This run uses the IHP SG13G2 PDK with a modified .lib file. The gates' delay, capacitance and power values were changed, so the results differ from those of the original IHP SG13G2. The other PDK files (.lef, .gds, wire RC) are unchanged.

===== config.mk =====
export PLATFORM = ihp-sg13g2
export DESIGN_NAME = match_run_logger
export DESIGN_NICKNAME = d
export VERILOG_FILES = /design/src/rtl/match_run_logger.sv
export SDC_FILE = /design/constraint.sdc
export NUM_CORES = 1
export LEC_CHECK = 0
export ABC_AREA = 1
export BUFFER_PORTS_ARGS = -buffer_cell sg13g2_buf_2
export CORE_MARGIN = 17
export CORE_UTILIZATION = 45
export DETAILED_ROUTE_END_ITERATION = 12
export LIB_FILES = /design/modified/sg13g2_stdcell_typ_1p20V_25C.lib
export PLACE_DENSITY = 0.71
export SYNTH_ARGS = -nofsm -noshare
export SYNTH_HDL_FRONTEND = slang
export SYNTH_SLANG_ARGS = --single-unit
export TNS_END_PERCENT = 50

===== constraint.sdc =====
create_clock -name clk -period 1.8 [get_ports clk]
set_clock_uncertainty 0.2 [all_clocks]
set_input_delay 0.27 -clock clk [delete_from_list [all_inputs] [get_ports clk]]
set_output_delay 0.27 -clock clk [all_outputs]
set_load 0.005 [all_outputs]

===== src/rtl/match_run_logger.sv =====
// match_run_logger: measures runs of consecutive det_in=1 samples and queues completed run lengths in a show-ahead FIFO.
module match_run_logger #(
    parameter int DEPTH = 4,
    parameter int LEN_W = 8,
    parameter int CNT_W = 16
) (
    input  logic             clk,
    input  logic             reset,
    input  logic             det_in,
    input  logic             clr,
    input  logic             rd_ready,
    output logic             rd_valid,
    output logic [LEN_W-1:0] rd_len,
    output logic [CNT_W-1:0] run_count,
    output logic             run_active,
    output logic             overflow
);
    localparam int AW = $clog2(DEPTH);
    typedef enum logic {IDLE, RUN} state_t;
    state_t           state_q, state_d;
    logic [LEN_W-1:0] len_q, len_d;
    logic [AW:0]      wr_q, wr_d, rd_q, rd_d;
    logic [CNT_W-1:0] cnt_q, cnt_d;
    logic             ovf_q, ovf_d;
    logic [LEN_W-1:0] mem [DEPTH];
    logic             push, pop, full, wr_en;

    always_comb begin
        state_d = state_q;
        len_d   = len_q;
        push    = 1'b0;
        if (clr) begin
            state_d = IDLE;
            len_d   = '0;
        end else if (state_q == IDLE) begin
            state_d = det_in ? RUN : IDLE;
            len_d   = det_in ? LEN_W'(1) : len_q;
        end else if (det_in) begin
            len_d = &len_q ? len_q : len_q + LEN_W'(1);
        end else begin
            state_d = IDLE;
            len_d   = '0;
            push    = 1'b1;
        end
    end

    // Extra pointer bit distinguishes full (MSBs differ) from empty (equal).
    assign rd_valid   = wr_q != rd_q;
    assign full       = (wr_q[AW] != rd_q[AW]) && (wr_q[AW-1:0] == rd_q[AW-1:0]);
    assign pop        = rd_valid && rd_ready && !clr;
    assign wr_en      = push && (!full || pop);
    assign wr_d       = clr ? '0 : wr_q + (AW+1)'(wr_en);
    assign rd_d       = clr ? '0 : rd_q + (AW+1)'(pop);
    assign cnt_d      = clr ? '0 : cnt_q + CNT_W'(push && !(&cnt_q));
    assign ovf_d      = !clr && (ovf_q || (push && !wr_en));
    assign rd_len     = rd_valid ? mem[rd_q[AW-1:0]] : '0;
    assign run_count  = cnt_q;
    assign run_active = state_q == RUN;
    assign overflow   = ovf_q;

    always_ff @(posedge clk or posedge reset) begin
        if (reset) begin
            state_q <= IDLE;
            len_q   <= '0;
            wr_q    <= '0;
            rd_q    <= '0;
            cnt_q   <= '0;
            ovf_q   <= 1'b0;
        end else begin
            state_q <= state_d;
            len_q   <= len_d;
            wr_q    <= wr_d;
            rd_q    <= rd_d;
            cnt_q   <= cnt_d;
            ovf_q   <= ovf_d;
        end
    end

    always_ff @(posedge clk) begin
        if (wr_en) mem[wr_q[AW-1:0]] <= len_q;
    end
endmodule


===== ihp-sg13g2_excerpts/config.mk =====
# From ihp-sg13g2/config.mk (excerpt)
# The design's config.mk overrides what is set with ?=.
export DONT_USE_CELLS += \
sg13g2_lgcp_1 \
sg13g2_sighold \
sg13g2_slgcp_1 \
sg13g2_dfrbp_2
export CORE_MARGIN ?= 17.5
export PLACE_DENSITY ?= 0.65
export MIN_ROUTING_LAYER    ?= Metal2
export MAX_ROUTING_LAYER    ?= Metal5

===== ihp-sg13g2_excerpts/tech.lef =====
# From ihp-sg13g2/lef/sg13g2_tech.lef (excerpt)
LAYER Metal2
  TYPE ROUTING ;
  DIRECTION VERTICAL ;
  PITCH 0.48 ;
  WIDTH 0.20 ;
END Metal2
LAYER Metal3
  TYPE ROUTING ;
  DIRECTION HORIZONTAL ;
  PITCH 0.42 ;
  WIDTH 0.20 ;
END Metal3
LAYER Metal4
  TYPE ROUTING ;
  DIRECTION VERTICAL ;
  PITCH 0.48 ;
  WIDTH 0.20 ;
END Metal4
LAYER Metal5
  TYPE ROUTING ;
  DIRECTION HORIZONTAL ;
  PITCH 0.42 ;
  WIDTH 0.20 ;
END Metal5
# From ihp-sg13g2/lef/sg13g2_stdcell.lef (excerpt)
SITE CoreSite
  CLASS CORE ;
  SIZE 0.48 BY 3.78 ;
END CoreSite

===== ihp-sg13g2_excerpts/setRC.tcl =====
# From ihp-sg13g2/setRC.tcl (excerpt)
# Resistance in kohm and capacitance in pF, per um of wire. Final timing uses extracted values instead.
set_layer_rc -layer Metal2 -resistance 2.53519E-03 -capacitance 1.69121E-04
set_layer_rc -layer Metal3 -resistance 1.54329E-03 -capacitance 1.82832E-04
set_layer_rc -layer Metal4 -resistance 6.31424E-04 -capacitance 1.66454E-04
set_layer_rc -layer Metal5 -resistance 6.84051E-04 -capacitance 8.57431E-05
set_wire_rc -signal -resistance 2.07259E-03 -capacitance 1.73072E-04
set_wire_rc -clock -resistance 2.48603E-03 -capacitance 1.44812E-04

===== ihp-sg13g2_excerpts/modified/cells.lib =====
/* modified .lib: these are not the original PDK's values */
/* Excerpt of the modified library that the flow read. It holds, for a selection of cell families,
   the type with the most instances after synthesis (run 1). It also covers part of the worst setup
   path after synthesis (run 1). Some of that path's arcs have their delay table, with only the
   index points near the path's slews and loads. Where several tables fit an arc's edges, the
   slowest sets its delay; tables that set no delay on this path are left out. The other tables are
   samples, cut to their first index points. Other cells, attributes and tables are omitted. */
/* /design/modified/sg13g2_stdcell_typ_1p20V_25C.lib (modified) */
library (sg13g2_stdcell_typ_1p20V_25C) {
  delay_model : table_lookup;
  capacitive_load_unit (1,pf);
  leakage_power_unit : "1pW";
  time_unit : "1ns";
  voltage_unit : "1V";
  nom_voltage : 1.2;
  power_lut_template (POWER_7x7ds1) {
    variable_1 : input_transition_time;
    variable_2 : total_output_net_capacitance;
  }
  lu_table_template (TIMING_DELAY_7x7ds1) {
    variable_1 : input_net_transition;
    variable_2 : total_output_net_capacitance;
  }
  power_lut_template (passive_POWER_7x1ds1) {
    variable_1 : input_transition_time;
  }
  cell (sg13g2_a21oi_1) {
    area : 9.072;
    cell_leakage_power : 93.8711;
    pin (Y) {
      direction : "output";
      function : "!((A1*A2)+B1)";
    }
    pin (A1) {
      direction : "input";
      capacitance : 0.00304406;
    }
    pin (A2) {
      direction : "input";
      capacitance : 0.00307998;
    }
    pin (B1) {
      direction : "input";
      capacitance : 0.00290707;
    }
  }
  cell (sg13g2_a21oi_2) {
    area : 14.5152;
    pin (Y) {
      direction : "output";
      function : "!((A1*A2)+B1)";
      timing () {
        related_pin : "A2";
        timing_sense : negative_unate;
        timing_type : combinational;
        cell_rise (TIMING_DELAY_7x7ds1) {
          index_1 ("0.0186, 0.0966");
          index_2 ("0.001, 0.0468, 0.078");
          values ( \
            "0.0372266, 0.135578, 0.201519", \
            "0.0573405, 0.159765, 0.225798" \
          );
        }
      }
    }
    pin (A1) {
      direction : "input";
      capacitance : 0.00587117;
    }
    pin (A2) {
      direction : "input";
      capacitance : 0.00614108;
    }
    pin (B1) {
      direction : "input";
      capacitance : 0.00569651;
    }
  }
  cell (sg13g2_and2_1) {
    area : 9.072;
    cell_leakage_power : 81.1899;
    pin (X) {
      direction : "output";
      function : "(A*B)";
      timing () {
        related_pin : "A";
        timing_sense : positive_unate;
        timing_type : combinational;
        cell_rise (TIMING_DELAY_7x7ds1) {
          index_1 ("0.0186, 0.0966, 0.174");
          index_2 ("0.001, 0.0234");
          values ( \
            "0.0570158, 0.116171", \
            "0.084699, 0.144691", \
            "0.102865, 0.163568" \
          );
        }
      }
    }
    pin (A) {
      direction : "input";
      capacitance : 0.00272054;
    }
    pin (B) {
      direction : "input";
      capacitance : 0.00271365;
    }
  }
  cell (sg13g2_buf_1) {
    area : 7.2576;
    cell_leakage_power : 63.9839;
    pin (X) {
      direction : "output";
      function : "A";
    }
    pin (A) {
      direction : "input";
      capacitance : 0.00276134;
    }
  }
  cell (sg13g2_buf_2) {
    area : 9.072;
    pin (X) {
      direction : "output";
      function : "A";
      timing () {
        related_pin : "A";
        timing_sense : positive_unate;
        timing_type : combinational;
        cell_rise (TIMING_DELAY_7x7ds1) {
          index_1 ("0.0966, 0.174, 0.3294");
          index_2 ("0.001, 0.0468");
          values ( \
            "0.0748067, 0.131778", \
            "0.0941864, 0.152343", \
            "0.122234, 0.183774" \
          );
        }
      }
    }
    pin (A) {
      direction : "input";
      capacitance : 0.0031955;
    }
  }
  cell (sg13g2_dfrbpq_1) {
    area : 48.9888;
    cell_leakage_power : 239.943;
    pin (Q) {
      direction : "output";
      function : "IQ";
      timing () {
        related_pin : "CLK";
        timing_sense : non_unate;
        timing_type : rising_edge;
        cell_rise (TIMING_DELAY_7x7ds1) {
          index_1 ("0.0186, 0.0966, 0.174");
          index_2 ("0.001, 0.0234, 0.039");
          values ( \
            "0.106292, 0.150658, 0.180113", \
            "0.13184, 0.176597, 0.206131", \
            "0.149295, 0.19397, 0.223496" \
          );
        }
      }
    }
    pin (CLK) {
      direction : "input";
      capacitance : 0.00299125;
      internal_power () {
        rise_power (passive_POWER_7x1ds1) {
          index_1 ("0.0186, 0.0966");
          values ( \
            "0.0132562, 0.0127926" \
          );
        }
      }
    }
    pin (D) {
      direction : "input";
      capacitance : 0.00153319;
    }
    pin (RESET_B) {
      direction : "input";
      capacitance : 0.00549359;
    }
    ff (IQ,IQN) {
      clear : "RESET_B'";
      clocked_on : "CLK";
      next_state : "D";
    }
  }
  cell (sg13g2_inv_1) {
    area : 5.4432;
    cell_leakage_power : 55.4428;
    pin (Y) {
      direction : "output";
      function : "!(A)";
      timing () {
        related_pin : "A";
        timing_sense : negative_unate;
        timing_type : combinational;
        cell_rise (TIMING_DELAY_7x7ds1) {
          index_1 ("0.0186, 0.0966");
          index_2 ("0.001, 0.0234, 0.039");
          values ( \
            "0.0127501, 0.0526361, 0.0794449", \
            "0.0246967, 0.078975, 0.106852" \
          );
        }
      }
    }
    pin (A) {
      direction : "input";
      capacitance : 0.0031542;
    }
  }
  cell (sg13g2_mux2_1) {
    area : 18.144;
    cell_leakage_power : 162.584;
    pin (X) {
      direction : "output";
      function : "(!S*A0)+(S*A1)";
      timing () {
        related_pin : "A0";
        timing_sense : positive_unate;
        timing_type : combinational;
        cell_rise (TIMING_DELAY_7x7ds1) {
          index_1 ("0.0186, 0.0966, 0.174");
          index_2 ("0.001, 0.0234, 0.039");
          values ( \
            "0.0676534, 0.128128, 0.16614", \
            "0.0980647, 0.158824, 0.196918", \
            "0.118759, 0.180283, 0.2185" \
          );
        }
      }
    }
    pin (A0) {
      direction : "input";
      capacitance : 0.00228005;
    }
    pin (A1) {
      direction : "input";
      capacitance : 0.00236538;
    }
    pin (S) {
      direction : "input";
      capacitance : 0.00414125;
    }
  }
  cell (sg13g2_nand2_1) {
    area : 7.2576;
    cell_leakage_power : 40.6228;
    pin (Y) {
      direction : "output";
      function : "!(A*B)";
      internal_power () {
        related_pin : "B";
        rise_power (POWER_7x7ds1) {
          index_1 ("0.0186, 0.0966");
          index_2 ("0.001, 0.0234, 0.039");
          values ( \
            "0.00318413, 0.00342496, 0.00338467", \
            "0.00293511, 0.00320275, 0.00321124" \
          );
        }
      }
    }
    pin (A) {
      direction : "input";
      capacitance : 0.0023376;
    }
    pin (B) {
      direction : "input";
      capacitance : 0.00241228;
    }
  }
  cell (sg13g2_nand2_2) {
    area : 10.8864;
    pin (Y) {
      direction : "output";
      function : "!(A*B)";
      timing () {
        related_pin : "A";
        timing_sense : negative_unate;
        timing_type : combinational;
        cell_fall (TIMING_DELAY_7x7ds1) {
          index_1 ("0.0186, 0.0966, 0.174");
          index_2 ("0.001, 0.0468");
          values ( \
            "0.0266486, 0.123348", \
            "0.0467176, 0.16309", \
            "0.058041, 0.197609" \
          );
        }
      }
    }
    pin (A) {
      direction : "input";
      capacitance : 0.00452921;
    }
    pin (B) {
      direction : "input";
      capacitance : 0.00462764;
    }
  }
  cell (sg13g2_nor2_1) {
    area : 7.2576;
    cell_leakage_power : 58.0465;
    pin (Y) {
      direction : "output";
      function : "!(A+B)";
    }
    pin (A) {
      direction : "input";
      capacitance : 0.00246295;
    }
    pin (B) {
      direction : "input";
      capacitance : 0.00236444;
    }
  }
  cell (sg13g2_nor2_2) {
    area : 10.8864;
    pin (Y) {
      direction : "output";
      function : "!(A+B)";
      timing () {
        related_pin : "B";
        timing_sense : negative_unate;
        timing_type : combinational;
        cell_rise (TIMING_DELAY_7x7ds1) {
          index_1 ("0.0186, 0.0966");
          index_2 ("0.0234, 0.039");
          values ( \
            "0.0913718, 0.133377", \
            "0.122583, 0.165531" \
          );
        }
      }
    }
    pin (A) {
      direction : "input";
      capacitance : 0.00470069;
    }
    pin (B) {
      direction : "input";
      capacitance : 0.0045395;
    }
  }
  cell (sg13g2_o21ai_1) {
    area : 9.072;
    cell_leakage_power : 88.648;
    pin (Y) {
      direction : "output";
      function : "!((A1+A2)*B1)";
      timing () {
        related_pin : "B1";
        timing_sense : negative_unate;
        timing_type : combinational;
        when : "(!A1 * A2)";
        cell_rise (TIMING_DELAY_7x7ds1) {
          index_1 ("0.0186, 0.0966, 0.174");
          index_2 ("0.001, 0.0234, 0.039");
          values ( \
            "0.0217554, 0.0862063, 0.129605", \
            "0.0414934, 0.122222, 0.166565", \
            "0.0518852, 0.152263, 0.200238" \
          );
        }
      }
      internal_power () {
        related_pin : "B1";
        rise_power (POWER_7x7ds1) {
          index_1 ("0.0186, 0.0966");
          index_2 ("0.001, 0.0234");
          values ( \
            "0.0027273, 0.00355435", \
            "0.00248032, 0.00317425" \
          );
        }
      }
    }
    pin (A1) {
      direction : "input";
      capacitance : 0.00276467;
    }
    pin (A2) {
      direction : "input";
      capacitance : 0.00273929;
    }
    pin (B1) {
      direction : "input";
      capacitance : 0.0026319;
    }
  }
  cell (sg13g2_tiehi) {
    area : 7.2576;
    cell_leakage_power : 29.6137;
    pin (L_HI) {
      direction : "output";
      function : "1";
    }
  }
  cell (sg13g2_xnor2_1) {
    area : 14.5152;
    cell_leakage_power : 114.913;
    pin (Y) {
      direction : "output";
      function : "!(A^B)";
      timing () {
        related_pin : "A";
        timing_sense : non_unate;
        timing_type : combinational;
        cell_rise (TIMING_DELAY_7x7ds1) {
          index_1 ("0.0186, 0.0966, 0.174");
          index_2 ("0.001, 0.0234");
          values ( \
            "0.0565719, 0.193872", \
            "0.0852153, 0.227326", \
            "0.103009, 0.256222" \
          );
        }
      }
    }
    pin (A) {
      direction : "input";
      capacitance : 0.00640884;
    }
    pin (B) {
      direction : "input";
      capacitance : 0.00580067;
    }
  }
}

The following results are with the modified .lib, not the original.
== The excerpt's cells in the synthesized netlist (run 1) ==
{| class="wikitable"
|+ Instances and area
! cell !! number !! area (um^2)
|-
| dfrbpq_1 || 64 || 3135.3
|-
| nand2_1 || 60 || 435.5
|-
| inv_1 || 53 || 288.5
|-
| o21ai_1 || 50 || 453.6
|-
| a21oi_1 || 30 || 272.2
|-
| nor2_1 || 29 || 210.5
|-
| mux2_1 || 8 || 145.2
|-
| buf_1 || 6 || 43.5
|-
| nand2_2 || 5 || 54.4
|-
| buf_2 || 5 || 45.4
|-
| xnor2_1 || 3 || 43.5
|-
| nor2_2 || 3 || 32.7
|-
| and2_1 || 2 || 18.1
|-
| a21oi_2 || 1 || 14.5
|-
| tiehi || 1 || 7.3
|-
| other types (10) || 41 || 424.4
|-
| all cells || 361 || 5624.5
|}

== Cell delays on the worst setup path before layout (run 1) ==
OpenSTA, ideal clock, no wires.

* Path type: input to register
* Arrival at the input port: 0.2700 ns

{| class="wikitable"
|+ Arc by arc
! cell !! pins !! transitions !! slew at the input (ns) !! fanout !! output load (pF) !! arc delay (ns)
|-
| inv_1 || A to Y || fall to rise || 0.0000 || 3 || 0.0086 || 0.0222
|-
| nand2_1 || A to Y || rise to fall || 0.0242 || 3 || 0.0090 || 0.0630
|-
| nor2b_1 || B_N to Y || fall to fall || 0.0603 || 2 || 0.0084 || 0.0872
|-
| a21oi_2 || A2 to Y || fall to rise || 0.0402 || 4 || 0.0122 || 0.0672
|-
| nand2_2 || A to Y || rise to fall || 0.0566 || 2 || 0.0075 || 0.0515
|-
| nor2_2 || B to Y || fall to rise || 0.0398 || 10 || 0.0250 || 0.1042
|-
| buf_2 || A to X || rise to rise || 0.1115 || 10 || 0.0280 || 0.1122
|-
| nand2_1 || A to Y || rise to fall || 0.0557 || 1 || 0.0026 || 0.0462
|-
| o21ai_1 || B1 to Y || fall to rise || 0.0330 || 1 || 0.0015 || 0.0270
|}

* Arrival time: 0.8508 ns
* Required time: 1.5155 ns
* Setup slack: 0.6648 ns

The following results are with the modified .lib, not the original.
==> reports/qor.yml, run 1 <==
worst_setup_path:
  cp_top_family: "buffers and inverters"
  required_ns: 1.33
  slowest_stage: "dfrbpq_1"
  worst-path-buf-inv: 3
  worstPathMaxFanout: 8
  crit_chain: "xnor2_1 > nor2_2 > nand2_1 > inv_1 > buf_1 > nor2_1 > buf_2"
  path_class: "reg2out"
  r2r_end: "run_count[13]$_DFF_PP0_"
  crit_path_start: "rd_q[0]$_DFF_PP0_"
  rrSetupSlack_ns: 0.60
  max_stage_delay_ns: 0.16
  endpoint: "rd_len[2]"
  startpoint_type: "register"
  crit_cells: 7
  r2r_start: "run_count[6]$_DFF_PP0_"
  worstPathArrival_ns: 1.05
  crit_path_end_kind: "primary output"
  r2r_cells: 9
min_path:
  worstHoldStart: "mem[1][7]$_DFFE_PP_"
  hold_class: "reg2reg"
clock_tree:
  clockRootBuffer: "buf_4"
  clk_pin_slew_worst_paths_ns: 0.02
  cts.sinks: 64
  cts.repair.resized: 0
  ctsHtreeMaxLevel: 4
  clk_latency_ns: 0.28
  holdBufCountCts: 6
  cts-buffers-inserted: 17
  postCtsSetupBuffers: 0
  cts_max_path_buffers: 2
  cts_tree: "done"
run:
  maxCapViolCount: 0
place:
  io_buffers: 31
  dpl_cell_area_um2: 6185
  place_congestion: 0.4684
  hpwl_um: 7154
  dp.cells: 434
final_layout:
  fin_util_pct: 54.68
  fin_area_um2: 6675
  layout.nets: 464
  n_antenna_cell: 0
  final_common_cell: "dfrbpq_1"
  drive_above_1_share_pct: 13.79
  area_growth_pct: 18.68
  stdcell_count: 457
  final_cell_mix: "64 x dfrbpq_1, 60 x nand2_1, 53 x inv_1"
timing:
  setup_viol: 0
  slew_headroom_pct: 89.98
  tns_ns: 0
  hold_viol_final: 0
  drv_fanout: 1
  rsz0062_at_grt: "no"
  slew_viol_final: 0
  tightest_slew_ns: 0.2513
  fmax_ghz: 0.6564
  min_period_ns: 1.524
  post-route-period-util_pct: 84.64
die:
  die_w_um: 145.8
  coreArea_um2: 12210
  die_h_um: 145.8
  tap_cells: 0
  rows: 29
  io_pins: 32
  dieArea_um2: 21260
  initial_core_util_pct: 46.08
power_and_ir_drop:
  power.leakage_nw: 198.5
  powerDensity_nw_per_um2: 535.5
  ir_drop_v: 0.01105
drt:
  routed_wl_um: 9363
  avgRoutedWirePerCell_um: 20.49
  vias: 2554
  wl_metal3_um: 4036
  dr_wl_metal4_um: 229
  dr.pass1.iters: 4
  detail_route.vias_per_cell: 5.589
  wl_metal2_um: 5096
  drt_iter0_drc: 124
  drc_errors: 0
  ant_nets: 0
global_route:
  grt_usage_pct: 6.347
  grt_start_max_net_pins: 17
  grt_pass1_vias: 2583
  antenna_found_initial: 0
  grt_overflow: 0
  grt_pass1_wl_um: 15180
synthesis:
  synth_area_leaders: "dfrbpq_1 56%, o21ai_1 8.1%, nand2_1 7.7%"
  synth_area_leader_cell: "dfrbpq_1"
  synthesis.instances: 361
  syn_area_um2: 5625
  synth_top_area_share_pct: 55.74
  yosysWarnings: 1
  synth-seq-area-share_pct: 55.74
  ys_ff_latch: 64
  synth.distinct_cells: 25
  avgSynthCellArea_um2: 15.58
run_status:
  status: "finished with violations"
  violations: "max-fanout violations"
-- power breakdown --
part           internal, mW  switching (mW)
sequential             2.31         0.00852
combinational        0.0380          0.0562
clock                 0.753           0.408
-- per-stage QoR --
stage	power, mW	hold WS, ns	setup WS, ns
3_5_place_dp	2.424	-0.005898	0.4248
5_1_grt	3.668	0.01005	0.1571
4_1_cts	3.592	0.00006076	0.2516
6_report	3.575	0.002033	0.2764
2_1_floorplan	2.395	-0.01824	0.6648
3_3_place_gp	2.422	-0.006223	0.4652
-- worst reg2reg max path, delay by kind of cell (launching register included) --
kind / cells / stage delay, ns
AND/OR/NAND/NOR: 8 / 0.74
buffers and inverters: 1 / 0.02
flip-flops: 1 / 0.15
-- state kept, by name, summed over array words and instances (netlist names) --
register	flops
len_q	8
mem	32
rd_q	3
run_active	1
overflow	1
run_count	16
wr_q	3
-- cell usage after synthesis, drive strengths merged --
master / instances
and2: 2
mux2: 8
buf: 12
a221oi: 1
nand3: 12
nor2b: 6
a21oi: 31
nor3: 13
tiehi: 1
a22oi: 5
inv: 55
nor2: 32
dfrbpq: 64
nand4: 1
nand2: 65
xnor2: 3
o21ai: 50
-- cell families after synthesis --
logic type,synth area share (%)
AND/OR/NAND/NOR,19.00
AO/OA/AOI/OAI,14.38
buffers and inverters,7.387
flip-flops,55.74
multiplexers,2.581
XOR/XNOR,0.7742
other,0.1290
-- routing by layer --
metal	share of wire (%)	vias to the layer above	global-route usage, %
Metal5	0	-	0
Metal3	43	56	10.04
Metal4	2.4	0	0
Metal1	-	1381	-
Metal2	54	1117	16.07
-- cell type report --
type	instances	area (um^2)
multi-input cells	229	2067
inverters	55	303.0
clock buffers	17	391.9
flip-flops and latches	64	3135
tie cells	32	232.2
repair buffers	60	546.1
fillers	682	5532
-- worst min path at each step --
stage | to | cells past startpoint
floorplan | rd_q[2]$_DFF_PP0_ | 1
global placement | run_count[14]$_DFF_PP0_ | 2
detailed placement | rd_q[2]$_DFF_PP0_ | 1
CTS | mem[3][4]$_DFFE_PP_ | 2
global route | overflow$_DFF_PP0_ | 2
finish | mem[1][7]$_DFFE_PP_ | 2
No activity file was read; power rests on OpenSTA's default activity.
==> run 2, diff against run 1 <==
PLACE_DENSITY = 0.74   (was 0.71)
clock period = 1.3 ns   (was 1.8 ns; I/O delays follow)
The following results are with the modified .lib, not the original.
==> reports/qor.yml, run 2 (synthesis results as in run 1) <==
min_path:
  holdPathEnd: "run_count[10]$_DFF_PP0_"
  worstHoldStart: "run_count[10]$_DFF_PP0_"
  hold_depth: 2  # unchanged
  hold_class: "reg2reg"
drt:
  routed_wl_um: 9835  # +5.0%
  drc_errors: 0  # unchanged
  detail_route.vias_per_cell: 5.571  # -0.31%
  ant_nets: 0  # unchanged
  drt_iter0_drc: 134  # +8.1%
  avgRoutedWirePerCell_um: 20.97  # +2.4%
  dr.pass1.iters: 4  # unchanged
  vias: 2613  # +2.3%
timing:
  min_period_ns: 1.248
  post-route-period-util_pct: 96.03
  drv_fanout: 1  # unchanged
  hold_viol_final: 0  # unchanged
  slew_viol_final: 0  # unchanged
  setup_viol: 0  # unchanged
  rsz0062_at_grt: "yes"
  tightest_slew_ns: 0.1919  # -0.05939 ns
  holdWs_ns: 0.001971  # -0.00006203 ns
  fmax_ghz: 0.8010
  slew_headroom_pct: 92.35  # +2.4 points
clock_tree:
  clockRootBuffer: "buf_4"
  clk_latency_ns: 0.28  # about the same
  ctsHtreeMaxLevel: 4  # unchanged
  cts.sinks: 64  # unchanged
  clk_pin_slew_worst_paths_ns: 0.02  # about the same
  cts_max_path_buffers: 2  # unchanged
  cts-buffers-inserted: 17  # unchanged
  cts_tree: "done"
final_layout:
  final_common_cell: "dfrbpq_1"
  area_growth_pct: 22.29
  final_cell_mix: "61 x dfrbpq_1, 57 x nand2_1, 51 x inv_1"
  drive_above_1_share_pct: 19.40  # +5.6 points
  layout.nets: 476  # +2.6%
  fin_util_pct: 56.35  # +1.7 points
  fin_area_um2: 6878  # +3.0%
  n_antenna_cell: 0  # unchanged
  largest_reg_flops: 32  # unchanged
  stdcell_count: 469  # +2.6%
die:
  tap_cells: 0  # unchanged
  initial_core_util_pct: 46.08  # unchanged
  die_w_um: 145.8  # unchanged
  io_pins: 32  # unchanged
  dieArea_um2: 21260  # unchanged
  rows: 29  # unchanged
  coreArea_um2: 12210  # unchanged
  die_h_um: 145.8  # unchanged
global_route:
  antenna_found_initial: 0  # unchanged
  grt_start_max_net_pins: 17  # unchanged
  grt_overflow: 0  # unchanged
  grt_pass1_wl_um: 15900  # +4.8%
  grt_usage_pct: 6.629  # +0.28 points
  grt_pass1_vias: 2695  # +4.3%
worst_setup_path:
  crit_path_end_kind: "register"
  r2r_end: "mem[3][7]$_DFFE_PP_"
  rrSetupSlack_ns: 0.13  # -0.47 ns
  worstPathArrival_ns: 1.25  # +0.20 ns
  max_stage_delay_ns: 0.29  # +0.13 ns
  slowest_stage: "dlygate4sd3_1"
  required_ns: 1.30  # -0.03 ns
  path_class: "in2reg"
  worstPathMaxFanout: 6  # -2
  startpoint_type: "input pin"
  r2r_start: "wr_q[0]$_DFF_PP0_"
  crit_chain: "dlygate4sd3_1 > buf_2 > inv_1 > nand2_1 > nor2b_1 > a21oi_2 > nand2_2 > nor2_2 > buf_2 > nand2_1 > o21ai_1"
  r2r_cells: 11  # +2
run_status:
  violations: "max-fanout violations"
  status: "finished with violations"
run:
  maxCapViolCount: 0  # unchanged
place:
  dpl_cell_area_um2: 6238  # +0.85%
  dp.cells: 440  # +1.4%
  io_buffers: 31  # unchanged
  hpwl_um: 7628  # +6.6%
  place_congestion: 0.4687  # about the same
power_and_ir_drop:
  ir_drop_v: 0.008935  # -19%
  power.leakage_nw: 193.6  # -2.5%
  powerDensity_nw_per_um2: 726.3  # +36%
  total_power_mw: 4.996  # +40%
==> run 2: layout make-up <==
| class | instances | area (um^2) |
|---|---|---|
| Fill cell | 682 | 5329 |
| Sequential cell | 64 | 3141 |
| Multi-Input combinational cell | 229 | 2107 |
| Timing Repair Buffer | 72 | 700.4 |
| Clock buffer | 17 | 391.9 |
| Inverter | 55 | 306.6 |
| Tie cell | 32 | 232.2 |
==> run 2: critical path, delay by kind of cell <==
kind / cells / cell delay, ns
buf+inv: 4 / 0.51
compound gates: 2 / 0.12
simple gates: 5 / 0.43
==> run 2: how the worst max path moves through the flow <==
stage,from,end
floorplan,clr,mem[3][4]$_DFFE_PP_
global placement,det_in,len_q[4]$_DFFE_PP0P_
detailed placement,det_in,len_q[3]$_DFFE_PP0P_
CTS,rd_q[0]$_DFF_PP0_,rd_len[5]
global route,rd_q[1]$_DFF_PP0_,rd_len[7]
finish,clr,mem[3][7]$_DFFE_PP_
==> run 2: through the flow <==
stage          setup TNS [ns]  setup slack, ns
6_report                    0          0.05162
5_1_grt               -0.1469         -0.02089
4_1_cts                     0         0.002481
3_5_place_dp                0          0.06796
3_3_place_gp                0          0.09838
2_1_floorplan               0           0.2398
==> run 2: report_power, final <==
group | switching, mW | internal [mW]
combinational | 0.0855 | 0.0663
sequential | 0.0123 | 3.20
clock | 0.588 | 1.04
==> run 2: timing repair <==
action / in CTS / in global routing
pin swaps: 1 / 6
endpoints found under the setup margin: 8 / 31
setup buffers: 1 / 6
hold endpoints to repair: 15 / 0
gates cloned: 0 / 0
gates resized for setup: 10 / 20
hold buffers: 5 / 0
==> run 2: per-layer routing <==
| layer | vias to the layer above | GRT usage (%) | wire length [um] |
|---|---|---|---|
| Metal5 | - | 0 | 7 |
| Metal3 | 50 | 10.86 | 4308 |
| Metal4 | 2 | 0 | 215 |
| Metal2 | 1156 | 16.28 | 5304 |
| Metal1 | 1405 | - | - |
==> run 3, diff against run 2 <==
REMOVE_ABC_BUFFERS = 1   (was unset)
The following results are with the modified .lib, not the original.
==> reports/qor.yml, run 3 (synthesis results as in run 1) <==
worst_setup_path:
  worstPathMaxFanout: 8  # +2
  worstPathArrival_ns: 1.25  # about the same
  startpoint_type: "input pin"
  path_class: "in2reg"
  required_ns: 1.29  # about the same
  crit_path_start: "clr"
  r2r_start: "len_q[0]$_DFFE_PP0P_"
  crit_path_end_kind: "register"
timing:
  holdWs_ns: 0.001090  # -0.0008808 ns
  slew_headroom_pct: 92.47  # +0.12 points
  rsz0062_at_grt: "yes"
  tns_ns: 0  # unchanged
  min_period_ns: 1.254  # +0.005598 ns
  setup_viol: 0  # unchanged
  slew_viol_final: 0  # unchanged
  drv_fanout: 1  # unchanged
  post-route-period-util_pct: 96.46  # +0.43 points
  fmax_ghz: 0.7975  # -0.45%
  setup_slack_ns: 0.04602  # -0.005598 ns
  tightest_slew_ns: 0.1888  # -0.003106 ns
  hold_viol_final: 0  # unchanged
die:
  coreArea_um2: 12210  # unchanged
  io_pins: 32  # unchanged
  die_w_um: 145.8  # unchanged
  initial_core_util_pct: 46.08  # unchanged
  tap_cells: 0  # unchanged
  dieArea_um2: 21260  # unchanged
  rows: 29  # unchanged
  die_h_um: 145.8  # unchanged
final_layout:
  largest_reg_flops: 32  # unchanged
  final_cell_mix: "61 x dfrbpq_1, 57 x nand2_1, 51 x inv_1"
  area_growth_pct: 24.10
  drive_above_1_share_pct: 19.24  # -0.16 points
  layout.nets: 480  # +0.84%
  fillerInstances: 674  # -1.2%
  n_antenna_cell: 0  # unchanged
  final_common_cell: "dfrbpq_1"
drt:
  routed_wl_um: 9997  # +1.6%
  dr.pass1.iters: 4  # unchanged
  detail_route.vias_per_cell: 5.524  # -0.85%
  drc_errors: 0  # unchanged
  drt_iter0_drc: 140  # +4.5%
  vias: 2613  # unchanged
  avgRoutedWirePerCell_um: 21.14  # +0.79%
  ant_nets: 0  # unchanged
run_status:
  violations: "max-fanout violations"
  status: "finished with violations"
power_and_ir_drop:
  power_switching_mw: 0.6804  # -0.79%
  ir_drop_v: 0.01266  # +42%
  p_comb_share_pct: 3.1  # about the same
  p_int_mw: 4.313  # about the same
  p_seq_share_pct: 64.3  # about the same
  swShare_pct: 13.63  # -0.10 points
  powerDensity_nw_per_um2: 715.4  # -1.5%
  power.leakage_nw: 192.3  # -0.66%
  p_clk_share_pct: 32.6  # about the same
clock_tree:
  clk_latency_ns: 0.28  # about the same
  clk_pin_slew_worst_paths_ns: 0.02  # about the same
  ctsHtreeMaxLevel: 4  # unchanged
  cts-buffers-inserted: 17  # unchanged
  clockRootBuffer: "buf_4"
  cts_tree: "done"
  cts_max_path_buffers: 2  # unchanged
  cts.sinks: 64  # unchanged
global_route:
  grt_pass1_vias: 2602  # -3.5%
  antenna_found_initial: 0  # unchanged
  grt_start_max_net_pins: 17  # unchanged
  grt_pass1_wl_um: 16200  # +1.9%
  grt_usage_pct: 6.746  # +0.12 points
  grt_overflow: 0  # unchanged
place:
  hpwl_um: 7456  # -2.3%
  place_congestion: 0.4954  # +5.7%
  dpl_worst_slack_ns: 0.02272  # -0.04523 ns
  io_buffers: 31  # unchanged
min_path:
  hold_class: "reg2reg"
  worstHoldStart: "mem[0][5]$_DFFE_PP_"
run:
  maxCapViolCount: 0  # unchanged
[run 3: changes by cell type in the layout (fill, tap and decap cells not counted), sizes merged]
cell         previous run  this run
buf                    84        85
dlygate4sd3             5         8
[run 3: routing by layer]
metal	track usage [%]	vias to the layer above	wire [um]
Metal1	-	1422	-
Metal2	17.63	1142	5383
Metal3	10.06	47	4242
Metal4	0.2602	2	364
Metal5	0	-	6
[run 3: path summary, 6_finish.rpt]
path	end	slack [ns]	cells after the start
max reg2reg	len_q[4]$_DFFE_PP0P_	0.16	12
min	mem[0][5]$_DFFE_PP_	0.001	2
max in group asynchronous	run_count[2]$_DFF_PP0_	0.44	4
min in group asynchronous	run_count[5]$_DFF_PP0_	0.23	3
max	mem[0][2]$_DFFE_PP_	0.05	10
min reg2reg	mem[0][5]$_DFFE_PP_	0.001	2
[run 3: repair_timing]
item	4_1_cts	5_1_grt
hold endpoints to repair	18	0
cloned	0	0
hold buffers	8	0
pin swaps	1	4
setup buffers	1	8
setup endpoints to repair	8	21
gates resized for setup	15	18
[run 3: critical path, stage by stage]
cell           delay (ns)
dlygate4sd3_1        0.29
buf_2                0.09
inv_1                0.03
nand2_1              0.08
nor2b_1              0.10
a21oi_2              0.08
nand3_1              0.12
buf_4                0.09
buf_1                0.10
o21ai_1              0.08
[run 3: cell type report]
type	count	area [um^2]	share of cell area (%)
Sequential cell	64	3141	45.00
Tie cell	32	232.2	3.327
Timing Repair Buffer	76	796.5	11.41
Clock buffer	17	391.9	5.615
Inverter	55	310.3	4.445
Multi-Input combinational cell	229	2108	30.21
[run 3: power by group through the flow]
stage | sequential, mW | clock (mW) | combinational, mW
final | 3.21 | 1.63 | 0.154
after global routing | 3.21 | 1.75 | 0.173
after CTS | 3.21 | 1.66 | 0.142
after detailed placement | 3.24 | 0 | 0.125
after global placement | 3.23 | 0 | 0.123
after floorplan | 3.23 | 0 | 0.0770
[run 3: metrics by stage]
step / area (um^2) / cells / power (mW) / util, %
global placement: 6243 / 439 / 3.357 / 51.14
detailed placement: 6243 / 439 / 3.361 / 51.14
floorplan: 5737 / 380 / 3.310 / -
CTS: 6838 / 465 / 5.016 / 56.02
finish: 6980 / 473 / 4.993 / 57.18
global route: 6980 / 473 / 5.132 / 57.18
